This design was run with modified .lib files in place of the original ASAP7 PDK's. Gate delays, capacitances and power were changed (see the excerpt below), so these are not the results of the original ASAP7. The PDK's .lef, .gds and wire RC files are unchanged.

File: src/rtl/control_pkg.sv
// Shared definitions for the control sequencer: control-word field positions,
// pc_fs encodings, decoder class codes, the FETCH control word and the
// opcode classifier used to pick a decoder.
package control_pkg;

  // Control-word field positions (33-bit word).
  localparam int CW_ALU_EN    = 32;
  localparam int CW_ALU_BS    = 31;
  localparam int CW_ALU_FS_HI = 30;
  localparam int CW_ALU_FS_LO = 26;
  localparam int CW_RF_B_EN   = 25;
  localparam int CW_RF_SA_HI  = 24;
  localparam int CW_RF_SA_LO  = 20;
  localparam int CW_RF_SB_HI  = 19;
  localparam int CW_RF_SB_LO  = 15;
  localparam int CW_RF_DA_HI  = 14;
  localparam int CW_RF_DA_LO  = 10;
  localparam int CW_RF_W      = 9;
  localparam int CW_RAM_EN    = 8;
  localparam int CW_RAM_W     = 7;
  localparam int CW_PC_EN     = 6;
  localparam int CW_PC_FS_HI  = 5;
  localparam int CW_PC_FS_LO  = 4;
  localparam int CW_PC_IS     = 3;
  localparam int CW_STATUS_LD = 2;
  localparam int CW_NS_HI     = 1;
  localparam int CW_NS_LO     = 0;

  // Program-counter function select.
  localparam logic [1:0] PC_FS_HOLD = 2'b00;
  localparam logic [1:0] PC_FS_INC  = 2'b01;
  localparam logic [1:0] PC_FS_LOAD = 2'b10;
  localparam logic [1:0] PC_FS_REL  = 2'b11;

  // Decoder classes; ILLEGAL is not backed by a decoder.
  localparam logic [2:0] CLS_B       = 3'd0;
  localparam logic [2:0] CLS_BL      = 3'd1;
  localparam logic [2:0] CLS_CB      = 3'd2;
  localparam logic [2:0] CLS_D       = 3'd3;
  localparam logic [2:0] CLS_I       = 3'd4;
  localparam logic [2:0] CLS_R       = 3'd5;
  localparam logic [2:0] CLS_ILLEGAL = 3'd7;

  // Instruction fetch: ram_en=1, rf_sa=rf_sb=31, alu_fs=11111, everything else 0.
  localparam logic [32:0] FETCH_CW = {1'b0, 1'b0, 5'b11111, 1'b0, 5'd31, 5'd31,
                                      5'd0, 1'b0, 1'b1, 1'b0, 1'b0, PC_FS_HOLD,
                                      1'b0, 1'b0, 2'b00};
  // Trap word: the fetch word with the memory request withdrawn.
  localparam logic [32:0] HALT_CW  = {1'b0, 1'b0, 5'b11111, 1'b0, 5'd31, 5'd31,
                                      5'd0, 1'b0, 1'b0, 1'b0, 1'b0, PC_FS_HOLD,
                                      1'b0, 1'b0, 2'b00};

  // Opcode classifier; the first matching pattern wins.
  function automatic logic [2:0] op_class(input logic [31:0] instr);
    logic [2:0] c;
    if (instr[31:26] == 6'b000101)
      c = CLS_B;
    else if (instr[31:26] == 6'b100101)
      c = CLS_BL;
    else if (instr[31:25] == 7'b1011010 || instr[31:25] == 7'b1011011 ||
             instr[31:25] == 7'b0101010)
      c = CLS_CB;
    else if (instr[29:27] == 3'b111 && !instr[25])
      c = CLS_D;
    else if (instr[28:26] == 3'b100)
      c = CLS_I;
    else if (instr[27:25] == 3'b101)
      c = CLS_R;
    else
      c = CLS_ILLEGAL;
    return c;
  endfunction

endpackage

File: src/rtl/control_sequencer_cw_gate.sv
// cw_gate: suppresses the architectural side effects of a control word while
// the memory is stalling it. Register write, status load and PC update are
// masked; the memory request (ram_en/ram_w) stays asserted so the access
// keeps being presented until the memory accepts it.
module cw_gate
  import control_pkg::*;
#(
  parameter int CW_W = 33
) (
  input  logic [CW_W-1:0] raw,
  input  logic            stall,
  output logic [CW_W-1:0] cw
);

  // Mask rf_w, status_ld and pc_fs while stalled; pass everything else.
  always_comb begin
    cw = raw;
    if (stall) begin
      cw[CW_RF_W]                   = 1'b0;
      cw[CW_STATUS_LD]              = 1'b0;
      cw[CW_PC_FS_HI:CW_PC_FS_LO]   = PC_FS_HOLD;
    end
  end

endmodule

File: src/rtl/control_sequencer.sv
// control_sequencer: fetch/execute sequencing half of the control unit.
// Holds the instruction register, execute sub-state and status flags, picks
// the decoder control word for the current opcode class and stall-gates it.
// Optional feature macro ILLEGAL_TRAP_EN: when defined, an illegal opcode
// halts the sequencer (sticky `illegal`, left only by reset); otherwise it
// executes as an R-format instruction and `illegal` is tied low.
module control_sequencer
  import control_pkg::*;
#(
  parameter int I_W   = 32,
  parameter int CW_W  = 33,
  parameter int N_CLS = 6
) (
  input  logic                  clock,
  input  logic                  reset_n,
  input  logic [I_W-1:0]        data_in,
  input  logic                  mem_ready,
  input  logic [4:0]            status_in,
  input  logic [N_CLS*CW_W-1:0] cw_dec,
  output logic [I_W-1:0]        ir,
  output logic [1:0]            state,
  output logic [4:0]            status,
  output logic [2:0]            cls,
  output logic [CW_W-1:0]       cw,
  output logic                  fetching,
  output logic                  illegal
);

  localparam logic [1:0] PH_FETCH = 2'b00;
  localparam logic [1:0] PH_EXEC  = 2'b01;
`ifdef ILLEGAL_TRAP_EN
  localparam logic [1:0] PH_HALT  = 2'b10;
`endif

  logic [1:0]      phase;
  logic [2:0]      raw_cls;
  logic [2:0]      exe_cls;
  logic [CW_W-1:0] raw;
  logic [CW_W-1:0] gated;
  logic            stall;
  logic            trap;

  assign raw_cls = op_class(ir[31:0]);
  // Decoder actually consulted: an unmatched opcode falls back to R.
  assign exe_cls = (raw_cls == CLS_ILLEGAL) ? CLS_R : raw_cls;

`ifdef ILLEGAL_TRAP_EN
  assign trap = (raw_cls == CLS_ILLEGAL);
  assign cls  = raw_cls;
`else
  assign trap = 1'b0;
  assign cls  = exe_cls;
`endif

  assign fetching = (phase == PH_FETCH);

  // Select the decoder control word for the current class.
  always_comb begin
    raw = '0;
    for (int k = 0; k < N_CLS; k++) begin
      if (exe_cls == 3'(k))
        raw = cw_dec[k*CW_W +: CW_W];
    end
  end

  assign stall = raw[CW_RAM_EN] & ~mem_ready;

  cw_gate #(
    .CW_W (CW_W)
  ) u_cw_gate (
    .raw   (raw),
    .stall (stall),
    .cw    (gated)
  );

  // Drive the datapath control word from the current phase.
  always_comb begin
    cw = CW_W'(FETCH_CW);
    case (phase)
      PH_EXEC: cw = trap ? CW_W'(HALT_CW) : gated;
`ifdef ILLEGAL_TRAP_EN
      PH_HALT: cw = CW_W'(HALT_CW);
`endif
      default: cw = CW_W'(FETCH_CW);
    endcase
  end

  // Phase FSM, instruction register, sub-state and status flags.
  always_ff @(posedge clock or negedge reset_n) begin
    if (!reset_n) begin
      phase  <= PH_FETCH;
      ir     <= '0;
      state  <= 2'b00;
      status <= 5'b00000;
    end else begin
      case (phase)
        PH_FETCH: begin
          if (mem_ready) begin
            ir    <= data_in;
            state <= 2'b00;
            phase <= PH_EXEC;
          end
        end
        PH_EXEC: begin
          if (trap) begin
`ifdef ILLEGAL_TRAP_EN
            phase <= PH_HALT;
`endif
          end else if (!stall) begin
            if (raw[CW_STATUS_LD])
              status <= status_in;
            if (raw[CW_NS_HI:CW_NS_LO] == 2'b00)
              phase <= PH_FETCH;
            else
              state <= raw[CW_NS_HI:CW_NS_LO];
          end
        end
`ifdef ILLEGAL_TRAP_EN
        PH_HALT: phase <= PH_HALT;
`endif
        default: phase <= PH_FETCH;
      endcase
    end
  end

`ifdef ILLEGAL_TRAP_EN
  // Sticky illegal-opcode flag, set when an illegal opcode reaches EXEC.
  always_ff @(posedge clock or negedge reset_n) begin
    if (!reset_n)
      illegal <= 1'b0;
    else if (phase == PH_EXEC && trap)
      illegal <= 1'b1;
  end
`else
  assign illegal = 1'b0;
`endif

endmodule
File: config.mk
export PLATFORM = asap7
export DESIGN_NAME = control_sequencer
export DESIGN_NICKNAME = d
export VERILOG_FILES = /design/src/rtl/control_pkg.sv /design/src/rtl/control_sequencer_cw_gate.sv /design/src/rtl/control_sequencer.sv
export SDC_FILE = /design/constraint.sdc
export NUM_CORES = 1
export LEC_CHECK = 0
export BUFFER_PORTS_ARGS = -buffer_cell BUFx2_ASAP7_75t_R
export CORE_ASPECT_RATIO = 1.75
export CORE_MARGIN = 2.5
export CORE_UTILIZATION = 45
export CORNER = WC
export CTS_BUF_LIST = BUFx4_ASAP7_75t_R
export DETAILED_ROUTE_END_ITERATION = 7
export GPL_ROUTABILITY_DRIVEN = 0
export PLACE_DENSITY = 0.95
export SETUP_SLACK_MARGIN = 15.0
export SLEW_MARGIN = 20
export SYNTH_ARGS = -nofsm -noshare
export SYNTH_HDL_FRONTEND = slang
export SYNTH_SLANG_ARGS = --single-unit
export WC_NLDM_LIB_FILES = /design/modified/asap7sc7p5t_AO_RVT_SS_nldm_211120.lib /design/modified/asap7sc7p5t_INVBUF_RVT_SS_nldm_220122.lib /design/modified/asap7sc7p5t_OA_RVT_SS_nldm_211120.lib /design/modified/asap7sc7p5t_SIMPLE_RVT_SS_nldm_211120.lib /design/modified/asap7sc7p5t_SEQ_RVT_SS_nldm_220123.lib
File: constraint.sdc
# times in ps, capacitances in fF
create_clock -name clock -period 935 [get_ports clock]
set_clock_uncertainty 5 [all_clocks]
set_input_delay 280.5 -clock clock [delete_from_list [all_inputs] [get_ports clock]]
set_output_delay 280.5 -clock clock [all_outputs]
set_load 2 [all_outputs]
File: asap7_excerpts/config.mk
# Some lines of asap7/config.mk
# A value set with ?= is a default, which the design's own settings replace.
export DONT_USE_CELLS          = *x1p*_ASAP7* *xp*_ASAP7*
export DONT_USE_CELLS          += SDF* ICG*
export PLACE_DENSITY ?= 0.60
export MIN_ROUTING_LAYER       ?= M2
export MIN_CLK_ROUTING_LAYER   ?= M4
export MAX_ROUTING_LAYER       ?= M7
File: asap7_excerpts/tech.lef
# Some lines of asap7/lef/asap7_tech_1x_201209.lef
LAYER M2
  TYPE ROUTING ;
  DIRECTION HORIZONTAL ;
  WIDTH 0.018 ;
  PITCH 0.045 0.036 ;
END M2
LAYER M3
  TYPE ROUTING ;
  DIRECTION VERTICAL ;
  PITCH 0.036 ;
  WIDTH 0.018 ;
END M3
LAYER M4
  TYPE ROUTING ;
  DIRECTION HORIZONTAL ;
  PITCH 0.048 ;
  WIDTH 0.024 ;
END M4
LAYER M5
  TYPE ROUTING ;
  DIRECTION VERTICAL ;
  PITCH 0.048 ;
  WIDTH 0.024 ;
END M5
LAYER M6
  TYPE ROUTING ;
  DIRECTION HORIZONTAL ;
  PITCH 0.064 ;
  WIDTH 0.032 ;
END M6
LAYER M7
  TYPE ROUTING ;
  DIRECTION VERTICAL ;
  PITCH 0.064 ;
  WIDTH 0.032 ;
  TYPE ROUTING ;
  DIRECTION VERTICAL ;
END M7
# Some lines of asap7/lef/asap7sc7p5t_28_R_1x_220121a.lef
SITE asap7sc7p5t
  CLASS CORE ;
  SIZE 0.054 BY 0.270 ;
END asap7sc7p5t
File: asap7_excerpts/setRC.tcl
# Some lines of asap7/setRC.tcl
# Resistance in kohm and capacitance in fF, per um of wire. Final timing uses extracted values instead.
set_layer_rc -layer M2 -resistance 4.62311E-02 -capacitance 1.84542E-01
set_layer_rc -layer M3 -resistance 3.63251E-02 -capacitance 1.53955E-01
set_layer_rc -layer M4 -resistance 2.03083E-02 -capacitance 1.89434E-01
set_layer_rc -layer M5 -resistance 1.93005E-02 -capacitance 1.71593E-01
set_layer_rc -layer M6 -resistance 1.18619E-02 -capacitance 1.76146E-01
set_layer_rc -layer M7 -resistance 1.25311E-02 -capacitance 1.47030E-01
set_wire_rc -signal -resistance 3.23151E-02 -capacitance 1.73323E-01
set_wire_rc -clock -resistance 5.13971E-02 -capacitance 1.44549E-01
File: asap7_excerpts/modified/cells.lib
/* Modified .lib (not the original ASAP7 values) */
/* Excerpt of the modified library that the flow read. It holds, for a selection of cell families,
   the type with the most total area after synthesis (run 1). Some cells of the worst setup path
   after layout (run 1) are included. Some of that path's arcs have their delay table, with only the
   index points near the path's slews and loads. Of an arc's conditions, only those that set its
   delay on the path are kept. The other tables are samples, cut to their first index points. All
   files have the units and conditions of the first. Everything else is left out. */
/* /design/modified/asap7sc7p5t_AO_RVT_SS_nldm_211120.lib (modified) */
library (asap7sc7p5t_AO_RVT_SS_nldm_211120) {
  delay_model : table_lookup;
  capacitive_load_unit (1,ff);
  leakage_power_unit : "1pW";
  time_unit : "1ps";
  voltage_unit : "1V";
  input_threshold_pct_fall : 50;
  input_threshold_pct_rise : 50;
  nom_voltage : 0.63;
  output_threshold_pct_fall : 50;
  output_threshold_pct_rise : 50;
  slew_lower_threshold_pct_fall : 10;
  slew_lower_threshold_pct_rise : 10;
  slew_upper_threshold_pct_fall : 90;
  slew_upper_threshold_pct_rise : 90;
  lu_table_template (delay_template_7x7_x1) {
    variable_1 : input_net_transition;
    variable_2 : total_output_net_capacitance;
  }
  power_lut_template (power_template_7x7_x1) {
    variable_1 : input_transition_time;
    variable_2 : total_output_net_capacitance;
  }
  cell (AO21x1_ASAP7_75t_R) {
    area : 0.08748;
    leakage_power () {
      value : 1196.68;
    }
    pin (Y) {
      direction : output;
      function : "(A1 * A2) + (B)";
      internal_power () {
        related_pin : "B";
        when : "(!A1 * !A2)";
        rise_power (power_template_7x7_x1) {
          index_1 ("5, 10");
          index_2 ("0.72, 1.44");
          values ( \
            "0.0875214, 0.0903926", \
            "0.0849862, 0.0879684" \
          );
        }
      }
    }
    pin (A1) {
      direction : input;
      capacitance : 0.499071;
      rise_capacitance : 0.499071;
      fall_capacitance : 0.491848;
    }
    pin (A2) {
      direction : input;
      capacitance : 0.512404;
      rise_capacitance : 0.512174;
      fall_capacitance : 0.512404;
    }
    pin (B) {
      direction : input;
      capacitance : 0.513267;
      rise_capacitance : 0.509581;
      fall_capacitance : 0.513267;
    }
  }
  cell (AO22x1_ASAP7_75t_R) {
    area : 0.13122;
    pin (Y) {
      direction : output;
      function : "(A1 * A2) + (B1 * B2)";
      timing () {
        related_pin : "B1";
        timing_sense : positive_unate;
        timing_type : combinational;
        when : "(!A1 * A2 * B2)";
        cell_rise (delay_template_7x7_x1) {
          index_1 ("10, 20");
          index_2 ("0.72, 1.44");
          values ( \
            "24.7355, 29.2591", \
            "26.7364, 31.2534" \
          );
        }
      }
    }
    pin (A1) {
      direction : input;
      capacitance : 0.336993;
      rise_capacitance : 0.336993;
      fall_capacitance : 0.335636;
    }
    pin (A2) {
      direction : input;
      capacitance : 0.369259;
      rise_capacitance : 0.366955;
      fall_capacitance : 0.369259;
    }
    pin (B1) {
      direction : input;
      capacitance : 0.358716;
      rise_capacitance : 0.358716;
      fall_capacitance : 0.354075;
    }
    pin (B2) {
      direction : input;
      capacitance : 0.38352;
      rise_capacitance : 0.38352;
      fall_capacitance : 0.383342;
    }
  }
}
/* /design/modified/asap7sc7p5t_INVBUF_RVT_SS_nldm_220122.lib (modified) */
library (asap7sc7p5t_INVBUF_RVT_SS_nldm_211120) {
  lu_table_template (delay_template_7x7_x1) {
    variable_1 : input_net_transition;
    variable_2 : total_output_net_capacitance;
  }
  cell (BUFx2_ASAP7_75t_R) {
    area : 0.0729;
    leakage_power () {
      value : 2319.66;
    }
    pin (Y) {
      direction : output;
      function : "A";
      timing () {
        related_pin : "A";
        timing_sense : positive_unate;
        timing_type : combinational;
        cell_fall (delay_template_7x7_x1) {
          index_1 ("5, 10");
          index_2 ("1.44, 2.88");
          values ( \
            "20.2138, 23.6062", \
            "21.4198, 24.8013" \
          );
        }
      }
    }
    pin (A) {
      direction : input;
      capacitance : 0.37481;
      rise_capacitance : 0.37481;
      fall_capacitance : 0.374718;
    }
  }
  cell (INVx1_ASAP7_75t_R) {
    area : 0.04374;
    leakage_power () {
      value : 509.154;
    }
    pin (Y) {
      direction : output;
      function : "!A";
      timing () {
        related_pin : "A";
        timing_sense : negative_unate;
        timing_type : combinational;
        cell_fall (delay_template_7x7_x1) {
          index_1 ("10, 20, 40");
          index_2 ("0.72, 1.44");
          values ( \
            "5.52118, 7.41125", \
            "7.32672, 9.49476", \
            "9.8796, 12.9434" \
          );
        }
      }
    }
    pin (A) {
      direction : input;
      capacitance : 0.572978;
      rise_capacitance : 0.572978;
      fall_capacitance : 0.572331;
    }
  }
}
/* /design/modified/asap7sc7p5t_OA_RVT_SS_nldm_211120.lib (modified) */
library (asap7sc7p5t_OA_RVT_SS_nldm_211120) {
  lu_table_template (delay_template_7x7_x1) {
    variable_1 : input_net_transition;
    variable_2 : total_output_net_capacitance;
  }
  cell (OA211x2_ASAP7_75t_R) {
    area : 0.11664;
    leakage_power () {
      value : 2154.93;
    }
    pin (Y) {
      direction : output;
      function : "(A1 * B * C) + (A2 * B * C)";
      timing () {
        related_pin : "A1";
        timing_sense : positive_unate;
        timing_type : combinational;
        cell_rise (delay_template_7x7_x1) {
          index_1 ("5, 10");
          index_2 ("1.44, 2.88, 5.76");
          values ( \
            "27.6187, 32.3816, 40.3543", \
            "28.6316, 33.3828, 41.3652" \
          );
        }
      }
    }
    pin (A1) {
      direction : input;
      capacitance : 0.334863;
      rise_capacitance : 0.33304;
      fall_capacitance : 0.334863;
    }
    pin (A2) {
      direction : input;
      capacitance : 0.356238;
      rise_capacitance : 0.356238;
      fall_capacitance : 0.355905;
    }
    pin (B) {
      direction : input;
      capacitance : 0.270057;
      rise_capacitance : 0.270057;
      fall_capacitance : 0.266352;
    }
    pin (C) {
      direction : input;
      capacitance : 0.277615;
      rise_capacitance : 0.277615;
      fall_capacitance : 0.272519;
    }
  }
}
/* /design/modified/asap7sc7p5t_SIMPLE_RVT_SS_nldm_211120.lib (modified) */
library (asap7sc7p5t_SIMPLE_RVT_SS_nldm_211120) {
  lu_table_template (delay_template_7x7_x1) {
    variable_1 : input_net_transition;
    variable_2 : total_output_net_capacitance;
  }
  power_lut_template (power_template_7x7_x1) {
    variable_1 : input_transition_time;
    variable_2 : total_output_net_capacitance;
  }
  cell (AND3x1_ASAP7_75t_R) {
    area : 0.08748;
    leakage_power () {
      value : 2050.61;
    }
    pin (Y) {
      direction : output;
      function : "(A * B * C)";
      internal_power () {
        related_pin : "C";
        rise_power (power_template_7x7_x1) {
          index_1 ("5, 10");
          index_2 ("0.72, 1.44, 2.88");
          values ( \
            "0.0678476, 0.0703689, 0.0729613", \
            "0.0662285, 0.0686937, 0.0712835" \
          );
        }
      }
    }
    pin (A) {
      direction : input;
      capacitance : 0.504775;
      rise_capacitance : 0.503282;
      fall_capacitance : 0.504775;
    }
    pin (B) {
      direction : input;
      capacitance : 0.470242;
      rise_capacitance : 0.470242;
      fall_capacitance : 0.461825;
    }
    pin (C) {
      direction : input;
      capacitance : 0.469516;
      rise_capacitance : 0.469516;
      fall_capacitance : 0.459472;
    }
  }
  cell (AND4x1_ASAP7_75t_R) {
    area : 0.10206;
    pin (Y) {
      direction : output;
      function : "(A * B * C * D)";
      timing () {
        related_pin : "C";
        timing_sense : positive_unate;
        timing_type : combinational;
        cell_rise (delay_template_7x7_x1) {
          index_1 ("5, 10");
          index_2 ("0.72, 1.44");
          values ( \
            "30.7386, 35.4214", \
            "31.5886, 36.2941" \
          );
        }
      }
    }
    pin (A) {
      direction : input;
      capacitance : 0.508816;
      rise_capacitance : 0.508211;
      fall_capacitance : 0.508816;
    }
    pin (B) {
      direction : input;
      capacitance : 0.470066;
      rise_capacitance : 0.470066;
      fall_capacitance : 0.461961;
    }
    pin (C) {
      direction : input;
      capacitance : 0.466724;
      rise_capacitance : 0.466724;
      fall_capacitance : 0.457211;
    }
    pin (D) {
      direction : input;
      capacitance : 0.484363;
      rise_capacitance : 0.484363;
      fall_capacitance : 0.473618;
    }
  }
  cell (NAND2x1_ASAP7_75t_R) {
    area : 0.08748;
    leakage_power () {
      value : 1223.88;
    }
    pin (Y) {
      direction : output;
      function : "(!A) + (!B)";
    }
    pin (A) {
      direction : input;
      capacitance : 0.675176;
      rise_capacitance : 0.675176;
      fall_capacitance : 0.651467;
    }
    pin (B) {
      direction : input;
      capacitance : 0.674844;
      rise_capacitance : 0.674777;
      fall_capacitance : 0.674844;
    }
  }
  cell (NAND2x2_ASAP7_75t_R) {
    area : 0.1458;
    pin (Y) {
      direction : output;
      function : "(!A) + (!B)";
      timing () {
        related_pin : "A";
        timing_sense : negative_unate;
        timing_type : combinational;
        cell_rise (delay_template_7x7_x1) {
          index_1 ("40, 80");
          index_2 ("1.44, 2.88, 5.76");
          values ( \
            "23.4123, 28.2136, 36.5716", \
            "31.4555, 38.0662, 48.8333" \
          );
        }
      }
    }
    pin (A) {
      direction : input;
      capacitance : 1.30759;
      rise_capacitance : 1.30759;
      fall_capacitance : 1.26314;
    }
    pin (B) {
      direction : input;
      capacitance : 1.39499;
      rise_capacitance : 1.39499;
      fall_capacitance : 1.39331;
    }
  }
  cell (NOR3x1_ASAP7_75t_R) {
    area : 0.16038;
    leakage_power () {
      value : 1898.57;
    }
    pin (Y) {
      direction : output;
      function : "(!A * !B * !C)";
      timing () {
        related_pin : "A";
        timing_sense : negative_unate;
        timing_type : combinational;
        cell_rise (delay_template_7x7_x1) {
          index_1 ("5, 10, 20");
          index_2 ("0.72, 1.44");
          values ( \
            "11.5339, 15.5306", \
            "12.4185, 16.4585", \
            "14.577, 18.5049" \
          );
        }
      }
    }
    pin (A) {
      direction : input;
      capacitance : 0.976954;
      rise_capacitance : 0.976954;
      fall_capacitance : 0.973241;
    }
    pin (B) {
      direction : input;
      capacitance : 0.947013;
      rise_capacitance : 0.91862;
      fall_capacitance : 0.947013;
    }
    pin (C) {
      direction : input;
      capacitance : 0.911368;
      rise_capacitance : 0.877413;
      fall_capacitance : 0.911368;
    }
  }
  cell (OR2x2_ASAP7_75t_R) {
    area : 0.08748;
    leakage_power () {
      value : 2174.84;
    }
    pin (Y) {
      direction : output;
      function : "(A) + (B)";
      timing () {
        related_pin : "A";
        timing_sense : positive_unate;
        timing_type : combinational;
        cell_rise (delay_template_7x7_x1) {
          index_1 ("5, 10, 20");
          index_2 ("1.44, 2.88, 5.76");
          values ( \
            "25.4445, 30.6202, 39.9876", \
            "27.2813, 32.452, 41.849", \
            "30.7616, 35.919, 45.2934" \
          );
        }
      }
    }
    pin (A) {
      direction : input;
      capacitance : 0.473034;
      rise_capacitance : 0.464643;
      fall_capacitance : 0.473034;
    }
    pin (B) {
      direction : input;
      capacitance : 0.486821;
      rise_capacitance : 0.486821;
      fall_capacitance : 0.485815;
    }
  }
  cell (TIEHIx1_ASAP7_75t_R) {
    area : 0.04374;
    leakage_power () {
      value : 1.03824;
    }
    pin (H) {
      direction : output;
      function : "1";
    }
  }
}
/* /design/modified/asap7sc7p5t_SEQ_RVT_SS_nldm_220123.lib (modified) */
library (asap7sc7p5t_SEQ_RVT_SS_nldm_220123) {
  lu_table_template (delay_template_7x7) {
    variable_1 : input_net_transition;
    variable_2 : total_output_net_capacitance;
  }
  power_lut_template (passive_power_template_7x1) {
    variable_1 : input_transition_time;
  }
  cell (DFFASRHQNx1_ASAP7_75t_R) {
    area : 0.37908;
    leakage_power () {
      value : 5646.19;
    }
    pin (QN) {
      direction : output;
      function : "IQN";
      timing () {
        related_pin : "CLK";
        timing_sense : non_unate;
        timing_type : rising_edge;
        cell_rise (delay_template_7x7) {
          index_1 ("5, 10");
          index_2 ("0.72, 1.44");
          values ( \
            "42.9843, 47.6189", \
            "44.0343, 48.6772" \
          );
        }
      }
    }
    pin (CLK) {
      direction : input;
      capacitance : 0.321147;
      rise_capacitance : 0.321147;
      fall_capacitance : 0.320713;
      internal_power () {
        when : "(!D * !RESETN * !SETN * !QN)";
        rise_power (passive_power_template_7x1) {
          index_1 ("5, 10, 20");
          values ( \
            "0.14222, 0.141166, 0.139498" \
          );
        }
      }
    }
    pin (D) {
      direction : input;
      capacitance : 0.39058;
      rise_capacitance : 0.39058;
      fall_capacitance : 0.386053;
    }
    pin (RESETN) {
      direction : input;
      capacitance : 0.520979;
      rise_capacitance : 0.520979;
      fall_capacitance : 0.518789;
    }
    pin (SETN) {
      direction : input;
      capacitance : 0.759543;
      rise_capacitance : 0.759543;
      fall_capacitance : 0.759166;
    }
    ff (IQN,IQNN) {
      clear : "!SETN";
      clocked_on : "CLK";
      next_state : "!D";
      preset : "!RESETN";
    }
  }
}
Results with the modified .lib:
-- The excerpt's cells in the synthesized netlist (run 1)
- cells by type (library cell ; number ; area of all instances (um^2)):
    DFFASRHQNx1 ; 40 ; 15.163
    AO21x1 ; 80 ; 6.998
    AND3x1 ; 42 ; 3.674
    BUFx2 ; 35 ; 2.552
    INVx1 ; 40 ; 1.750
    OR2x2 ; 5 ; 0.437
    AO22x1 ; 3 ; 0.394
    NAND2x1 ; 4 ; 0.350
    AND4x1 ; 3 ; 0.306
    OA211x2 ; 2 ; 0.233
    NOR3x1 ; 1 ; 0.160
    NAND2x2 ; 1 ; 0.146
    TIEHIx1 ; 1 ; 0.044
    other types (18) ; 111 ; 14.595
    total ; 368 ; 46.802

-- Slew, load and delay along the final worst setup path (run 1)
With extracted wires. A load is pins plus wire; the timer also models wire resistance, so a delay can differ from the table's value at that load.
- path type: input -> output
- arrival at the input port: 280.5 ps
- arcs (library cell ; pins ; edges ; input wire delay (ps) ; slew at the input (ps) ; load capacitance (fF) ; arc delay (ps)):
    BUFx2 ; A -> Y ; rise -> rise ; 0.1 ; 0.3 ; 0.66 ; 14.4
    AND4x1 ; C -> Y ; rise -> rise ; 0.1 ; 8.2 ; 0.42 ; 29.4
    AO22x1 ; B1 -> Y ; rise -> rise ; 0.0 ; 13.6 ; 0.85 ; 26.2
    AOI211x1 ; B -> Y ; rise -> fall ; 0.0 ; 22.1 ; 1.30 ; 16.1
    AO22x2 ; B1 -> Y ; fall -> fall ; 0.1 ; 51.4 ; 8.63 ; 58.8
    NAND2x2 ; A -> Y ; fall -> rise ; 2.1 ; 47.0 ; 4.10 ; 33.5
    INVx1 ; A -> Y ; rise -> fall ; 0.5 ; 39.8 ; 0.39 ; 8.5
    BUFx2 ; A -> Y ; fall -> fall ; 0.0 ; 8.1 ; 2.46 ; 23.2
- arrival time: 493.9 ps
- data required time: 649.5 ps
- slack: 155.6 ps

Results with the modified .lib:
==> results of run 1 <==
==> through the flow <==
step | util [%] | setup WS, ps
2_1_floorplan | - | 204.4
3_3_place_gp | 70.64 | 160.2
3_5_place_dp | 70.93 | 157.3
4_1_cts | 71.62 | 157.4
5_1_grt | 71.62 | 148.3
6_report | 71.62 | 155.6
==> cell families after synthesis <==
family	count (synthesis)	share of synthesized area, %
and+or+nand+nor	83	16.04
buffers and inverters	82	10.56
DFF	40	32.40
other	2	0.1869
AOI/OAI and AO/OA	161	40.81
==> worst max-delay path by stage <==
stage / start / to / slack [ps]
4_1_cts: cw_dec[41] / cw[2] / 157
6_report: cw_dec[41] / cw[2] / 156
2_1_floorplan: cw_dec[41] / cw[2] / 204
5_1_grt: ir[30] / cw[2] / 148
3_3_place_gp: cw_dec[41] / cw[2] / 160
3_5_place_dp: cw_dec[41] / cw[2] / 157
==> power groups by stage <==
| stage | Clock [mW] | Sequential, mW | Combinational [mW] |
|---|---|---|---|
| after detailed placement | 0 | 0.0567 | 0.233 |
| final | 0.0169 | 0.0561 | 0.233 |
| after global routing | 0.0179 | 0.0572 | 0.244 |
| after floorplan | 0 | 0.0522 | 0.171 |
| after CTS | 0.0169 | 0.0562 | 0.234 |
| after global placement | 0 | 0.0559 | 0.227 |
==> layout by cell type (no fill, tap or decap), types with 2 or more instances in the layout <==
cell type / n
AND3x1: 42
BUFx4: 5
OA211x2: 2
NAND2x1: 4
AND2x2: 23
AND4x1: 3
AOI211x1: 3
BUFx2: 313
BUFx6f: 5
INVx1: 41
AO22x1: 3
AND5x1: 2
TIEHIx1: 40
AO21x1: 80
DFFASRHQNx1: 40
AO21x2: 5
AO222x2: 16
AO221x1: 45
OA21x2: 2
INVx2: 5
OR2x2: 5
==> flip-flops by register name, indices dropped and copies added, names as in the netlist <==
name and count:
status 5, state 2, ir 32, phase 1
==> area by class of cell <==
| type | count | area [um^2] | area share (%) |
|---|---|---|---|
| clock buffers | 5 | 0.5103 | 0.7024 |
| clock inverters | 3 | 0.1895 | 0.2609 |
| inverters | 44 | 1.983 | 2.729 |
| multi-input cells | 244 | 26.61 | 36.62 |
| flip-flops and latches | 40 | 15.16 | 20.87 |
| well taps | 98 | 2.858 | 3.933 |
| tie cells | 41 | 1.793 | 2.468 |
| repair buffers | 318 | 23.55 | 32.41 |
==> metal layers <==
| layer | track usage [%] | vias to the layer above | part of all wire, % |
|---|---|---|---|
| M7 | 0 | - | 0 |
| M6 | 0 | 0 | 0 |
| M5 | 7.764 | 0 | 11 |
| M4 | 10.05 | 169 | 21 |
| M3 | 21.60 | 761 | 41 |
| M2 | 20.04 | 2812 | 26 |
| M1 | - | 2000 | - |
==> worst max-delay path: cells and delay by family <==
kind / cells / cell delay [ps]
buf+inv: 3 / 46
compound gates: 3 / 101
simple gates: 2 / 63
==> results by group, run 1 <==
Outcome
  • Status: completed

Worst setup path
  • Worst Setup End Kind: output pin
  • Critical path, cell by cell: BUFx2 > AND4x1 > AO22x1 > AOI211x1 > AO22x2 > NAND2x2 > INVx1 > BUFx2
  • Slowest stage delay, CP: 59 ps
  • FF-to-FF Start: ir[30]
  • CP required: 650 ps
  • CP Data Arrival Time: 494 ps
  • Crit path kind: in2out
  • RR Endpoint: status[1]
  • Worst-path fanout max: 12
  • Cells on worst reg2reg path: 7
  • Slack of the worst reg-to-reg path: 486 ps
  • CP Launch Type: primary input
  • Critical path's slowest cell: AO22x2
  • Most used cell, CP: BUFx2

Layout
  • Share of layout cells above drive strength 1: 55.68%
  • Final #Nets: 932
  • FILL cells: 553
  • Ant diodes: 0
  • Synthesis-to-finish area growth: 55.23%
  • Design Area, Final: 72.65 um^2
  • Layout Cells excl Fill: 793

Power
  • Power share of the clock group: 5.5%
  • Logic pwr share: 76.1%
  • Power, Total: 305.7 uW
  • Switch Pwr: 138.8 uW
  • Leak: 838.6 nW
  • Switching fraction of total power: 45.41%
  • PD cells: 4208 nW/um^2
  • Cell Int Power: 166.1 uW
  • Reg power frac: 18.3%
  • Maximum vdd ir drop: 1015 uV

Clock network
  • Setup Buffers After CTS: 0
  • # hold bufs at CTS: 0
  • Post_cts resized: 0
  • Reg clk slew, reported paths: 23 ps
  • Clock Tree Root: BUFx4
  • Clock buffer depth: 2
  • CTS tree: built
  • Clock sink count: 40
  • Total CTS buffers: 5
  • H-tree Lvls: 2
  • Worst-Skew Late Latency: 55 ps

Logic synthesis
  • Top cells by count, synth: AO21x1 (80), AO221x1 (45), AND3x1 (42)
  • Post-synth cell types: 31
  • Share of flip-flops with an asynchronous set or reset: 100.0%
  • Top post-synthesis cells by area: DFFASRHQNx1 (32%), AO21x1 (15%), AO221x1 (14%)
  • Post-Syn Instances: 368
  • Sequential area share after synthesis: 32.40%
  • Dominant synthesized flop cell: DFFASRHQNx1
  • Area leader, netlist: DFFASRHQNx1
  • Yosys reg bits: 40
  • Mapped Area: 46.80 um^2
  • Synth Area per Inst: 0.1272 um^2
  • Synth Warn #: 1
  • Top-area cell type share of the netlist area: 32.40%
  • Top-count cell post-synth: AO21x1

STA
  • Final hold viol count: 0
  • RSZ-0062 raised after global routing: no
  • Rel. slew slack: 25.99%
  • Max Slew Vio Count: 0
  • Peak Freq: 1.283 GHz
  • Tcrit/Tclk final: 83.36%
  • Worst hold slack: 52.06 ps
  • Slew at the pin with the worst max-slew slack: 236.8 ps
  • Tmin final: 779.4 ps
  • Setup total negative slack: 0 ps
  • Final setup vio count: 0

Die
  • Die Ht: 18.49 um
  • CORE AREA: 101.4 um^2
  • IO Pins: 315
  • Area of the die: 235.0 um^2
  • Die extent in x: 12.71 um
  • Starting density of the core: 46.13%
  • Site Rows: 49

Route
  • M3 WL: 1022 um
  • M2 WL: 646 um
  • Final WL: 2463 um
  • Avg Vias per Cell: 7.241
  • Antenna viol nets, final: 0
  • DR WL/cell: 3.106 um
  • Drt first pass iters: 4
  • DR iter-0 viols: 264
  • M4 wire length: 515 um
  • DR vias: 5742
  • Remaining DRCs: 0

Placed design
  • DP HPWL: 2143 um
  • PortBufs: 313
  • Post-DP Area: 71.95 um^2
  • Placed Cells: 785

Min path
  • Hold Crit Depth: 1
  • Worst hold path type: reg2reg
  • Hold Crit Start: state[0]
  • Hold Path Sink: state[0]

Global route
  • First-pass GRT wire length: 3398 um
  • GRT Util Overall: 11.93%
  • Largest net degree at the start of global routing: 41
  • Vias in the first global route: 5255
  • Congestion Overflow GR: 0

Flow run
  • Max_cap viols: 0
Power figures use the tool's default switching activity.
==> inputs of run 2 (changes only) <==
--- a/config.mk
+++ b/config.mk
@@ -5,15 +5,16 @@
 export SDC_FILE = /design/constraint.sdc
 export NUM_CORES = 1
 export LEC_CHECK = 0
+export ABC_AREA = 1
 export BUFFER_PORTS_ARGS = -buffer_cell BUFx2_ASAP7_75t_R
 export CORE_ASPECT_RATIO = 1.75
 export CORE_MARGIN = 2.5
-export CORE_UTILIZATION = 45
+export CORE_UTILIZATION = 40
 export CORNER = WC
 export CTS_BUF_LIST = BUFx4_ASAP7_75t_R
 export DETAILED_ROUTE_END_ITERATION = 7
 export GPL_ROUTABILITY_DRIVEN = 0
-export PLACE_DENSITY = 0.95
+export PLACE_DENSITY = 0.88
 export SETUP_SLACK_MARGIN = 15.0
 export SLEW_MARGIN = 20
 export SYNTH_ARGS = -nofsm -noshare
==> constraint.sdc (replaced) <==
# times in ps, capacitances in fF
create_clock -name clock -period 700 [get_ports clock]
set_clock_uncertainty 5 [all_clocks]
set_input_delay 210 -clock clock [delete_from_list [all_inputs] [get_ports clock]]
set_output_delay 210 -clock clock [all_outputs]
set_load 2 [all_outputs]
Results with the modified .lib:
==> results by group, run 2 <==
Layout
  • Synthesis-to-finish area growth: 48.32%
  • Final #Nets: 1036 (+11%)
  • Most frequent cells in the layout: BUFx2 (313), INVx1 (81), AND2x2 (53)
  • Most common cell after layout, fill and taps aside: BUFx2
  • Max reg flops: 32 (unchanged)
  • Share of layout cells above drive strength 1: 49.44% (-6.2 points)
  • Biggest regs: ir x32, status x5, state x2
  • Layout Utilization: 60.87% (-11 points)
  • Design Area, Final: 80.51 um^2 (+11%)
  • Ant diodes: 0 (unchanged)
  • Biggest register: ir

Route
  • Final WL: 2357 um (-4.3%)
  • DR vias: 5738 (-0.070%)
  • Drt first pass iters: 4 (unchanged)
  • Antenna viol nets, final: 0 (unchanged)
  • DR iter-0 viols: 138 (-48%)
  • M2 WL: 641 um (-0.77%)
  • M3 WL: 932 um (-8.8%)
  • Avg Vias per Cell: 6.299 (-13%)
  • M4 wire length: 488 um (-5.2%)
  • Remaining DRCs: 0 (unchanged)
  • DR WL/cell: 2.587 um (-17%)

STA
  • Setup total negative slack: 0 ps (unchanged)
  • Final setup vio count: 0 (unchanged)
  • Rel. slew slack: 32.67% (+6.7 points)
  • Max Slew Vio Count: 0 (unchanged)
  • Peak Freq: 1.549 GHz
  • RSZ-0062 raised after global routing: no
  • Slew at the pin with the worst max-slew slack: 215.4 ps (-21.38 ps)
  • Final hold viol count: 0 (unchanged)
  • Tcrit/Tclk final: 92.24%
  • Tmin final: 645.7 ps

Clock network
  • Clock Tree Root: BUFx4
  • Clock buffer depth: 2 (unchanged)
  • Setup Buffers After CTS: 0 (unchanged)
  • Clock sink count: 40 (unchanged)
  • Total CTS buffers: 5 (unchanged)
  • Reg clk slew, reported paths: 22 ps (-2 ps)
  • CTS tree: built
  • H-tree Lvls: 2 (unchanged)
  • Post_cts resized: 0 (unchanged)
  • Worst-Skew Late Latency: 54 ps (about the same)
  • # hold bufs at CTS: 0 (unchanged)

Min path
  • Hold Crit Depth: 1 (unchanged)
  • Worst hold path type: reg2reg
  • Hold Crit Start: state[0]
  • Hold Path Sink: state[0]

Logic synthesis
  • Top-count cell post-synth: INVx1
  • Top-area cell type share of the netlist area: 27.93% (-4.5 points)
  • Synth Warn #: 1 (unchanged)
  • Dominant synthesized flop cell: DFFASRHQNx1
  • Post-Syn Instances: 468 (+27%)
  • Share of flip-flops with an asynchronous set or reset: 100.0% (unchanged)
  • Sequential area share after synthesis: 27.93% (-4.5 points)
  • Top cells by count, synth: INVx1 (80), AND2x2 (53), AND3x1 (48)
  • Synth Area per Inst: 0.1160 um^2 (-8.8%)
  • Yosys reg bits: 40 (unchanged)
  • Post-synth cell types: 31 (unchanged)
  • Area leader, netlist: DFFASRHQNx1
  • Top post-synthesis cells by area: DFFASRHQNx1 (28%), AND2x2 (8.5%), AND3x1 (7.7%)
  • Mapped Area: 54.28 um^2 (+16%)

Power
  • Leak: 1009 nW (+20%)
  • Reg power frac: 17.7% (-0.6 points)
  • Switching fraction of total power: 50.24% (+4.8 points)
  • PD cells: 5056 nW/um^2 (+20%)
  • Power share of the clock group: 5.8% (+0.3 points)
  • Switch Pwr: 204.5 uW (+47%)
  • Cell Int Power: 201.5 uW (+21%)
  • Logic pwr share: 76.5% (+0.4 points)
  • Maximum vdd ir drop: 1588 uV (+56%)

Flow run
  • Max_cap viols: 0 (unchanged)

Die
  • Die Ht: 20.41 um (+10%)
  • Site Rows: 56 (+14%)
  • Area of the die: 281.7 um^2 (+20%)
  • Die extent in x: 13.81 um (+8.6%)
  • Starting density of the core: 41.04% (-5.1 points)
  • CORE AREA: 132.3 um^2 (+30%)
  • IO Pins: 315 (unchanged)

Global route
  • Largest net degree at the start of global routing: 51 (+24%)
  • Vias in the first global route: 5570 (+6.0%)
  • GRT Util Overall: 9.695% (-2.2 points)
  • Congestion Overflow GR: 0 (unchanged)
  • First-pass GRT wire length: 3373 um (-0.74%)

Worst setup path
  • Slack of the worst reg-to-reg path: 315 ps (-171 ps)
  • CP required: 485 ps (-164 ps)
  • Worst Setup End Kind: output pin
  • FF-to-FF Start: ir[26]
  • Worst-path fanout max: 31 (+19)
  • RR Endpoint: status[2]
  • Crit path kind: reg2out
  • Cells on worst reg2reg path: 10 (+3)
  • CP Data Arrival Time: 431 ps (-63 ps)
  • CP Launch Type: flip-flop

Outcome
  • Status: completed

Placed design
  • DP HPWL: 2036 um (-5.0%)
  • Post-DP Area: 79.75 um^2 (+11%)
  • PortBufs: 313 (unchanged)
-- run 2: worst max path at each step --
stage,start,end,slack [ps],cells after the start
2_1_floorplan,cw_dec[140],cw[2],136,7
3_3_place_gp,cw_dec[140],cw[2],88,9
3_5_place_dp,cw_dec[140],cw[2],85,9
4_1_cts,ir[26],cw[2],56,11
5_1_grt,ir[26],cw[2],33,11
6_report,ir[26],cw[2],54,11
-- run 2: metrics by stage --
| stage | cells | total power, mW | setup WS (ps) | hold WS (ps) |
|---|---|---|---|---|
| final | 911 | 0.4071 | 54.33 | 39.76 |
| after global routing | 911 | 0.4318 | 32.84 | 41.53 |
| after global placement | 903 | 0.3850 | 88.07 | 39.45 |
| after floorplan | 507 | 0.3020 | 136.3 | 37.94 |
| after CTS | 911 | 0.4120 | 55.80 | 39.66 |
| after detailed placement | 903 | 0.3878 | 84.63 | 39.67 |
-- run 2: worst max-delay path, stage by stage (launching register included) --
cell and delay, ps:
DFFASRHQNx1 77, NOR3x2 40, BUFx6f 32, NAND2x1 21, NAND3x2 20, NOR2x2 66, INVx1 26, OAI21x1 19
NAND2x2 12, BUFx6f 25, INVx1 7, BUFx2 21
-- run 2: layer usage --
metal	vias to the layer above	share of wire (%)	global-route usage, %
M1	2206	-	-
M2	2839	27	16.28
M3	532	40	17.19
M4	161	21	8.524
M5	0	12	6.498
M6	0	0	0
M7	-	0	0
-- run 2: logic make-up (layout without fill, tap and decap cells) --
group / after synthesis / in the layout / share of synthesized area, %
and+or+nand+nor: 175 / 175 / 31.51
AOI/OAI and AO/OA: 131 / 131 / 27.50
buffers and inverters: 120 / 412 / 12.89
DFF: 40 / 40 / 27.93
other: 2 / 41 / 0.1612
-- run 2: power groups by stage --
| stage | combinational (mW) | clock [mW] | sequential [mW] |
|---|---|---|---|
| 6_report | 0.312 | 0.0234 | 0.0721 |
| 5_1_grt | 0.332 | 0.0254 | 0.0739 |
| 4_1_cts | 0.315 | 0.0241 | 0.0724 |
| 3_5_place_dp | 0.315 | 0 | 0.0730 |
| 3_3_place_gp | 0.313 | 0 | 0.0724 |
| 2_1_floorplan | 0.231 | 0 | 0.0707 |
-- run 2: layout make-up --
type	instances	area, um^2
clock buffers	7	0.7144
clock inverters	1	0.04374
fillers	766	51.76
inverters	85	3.805
multi-input cells	306	32.03
flip-flops and latches	40	15.16
well taps	112	3.266
tie cells	41	1.793
repair buffers	319	23.69
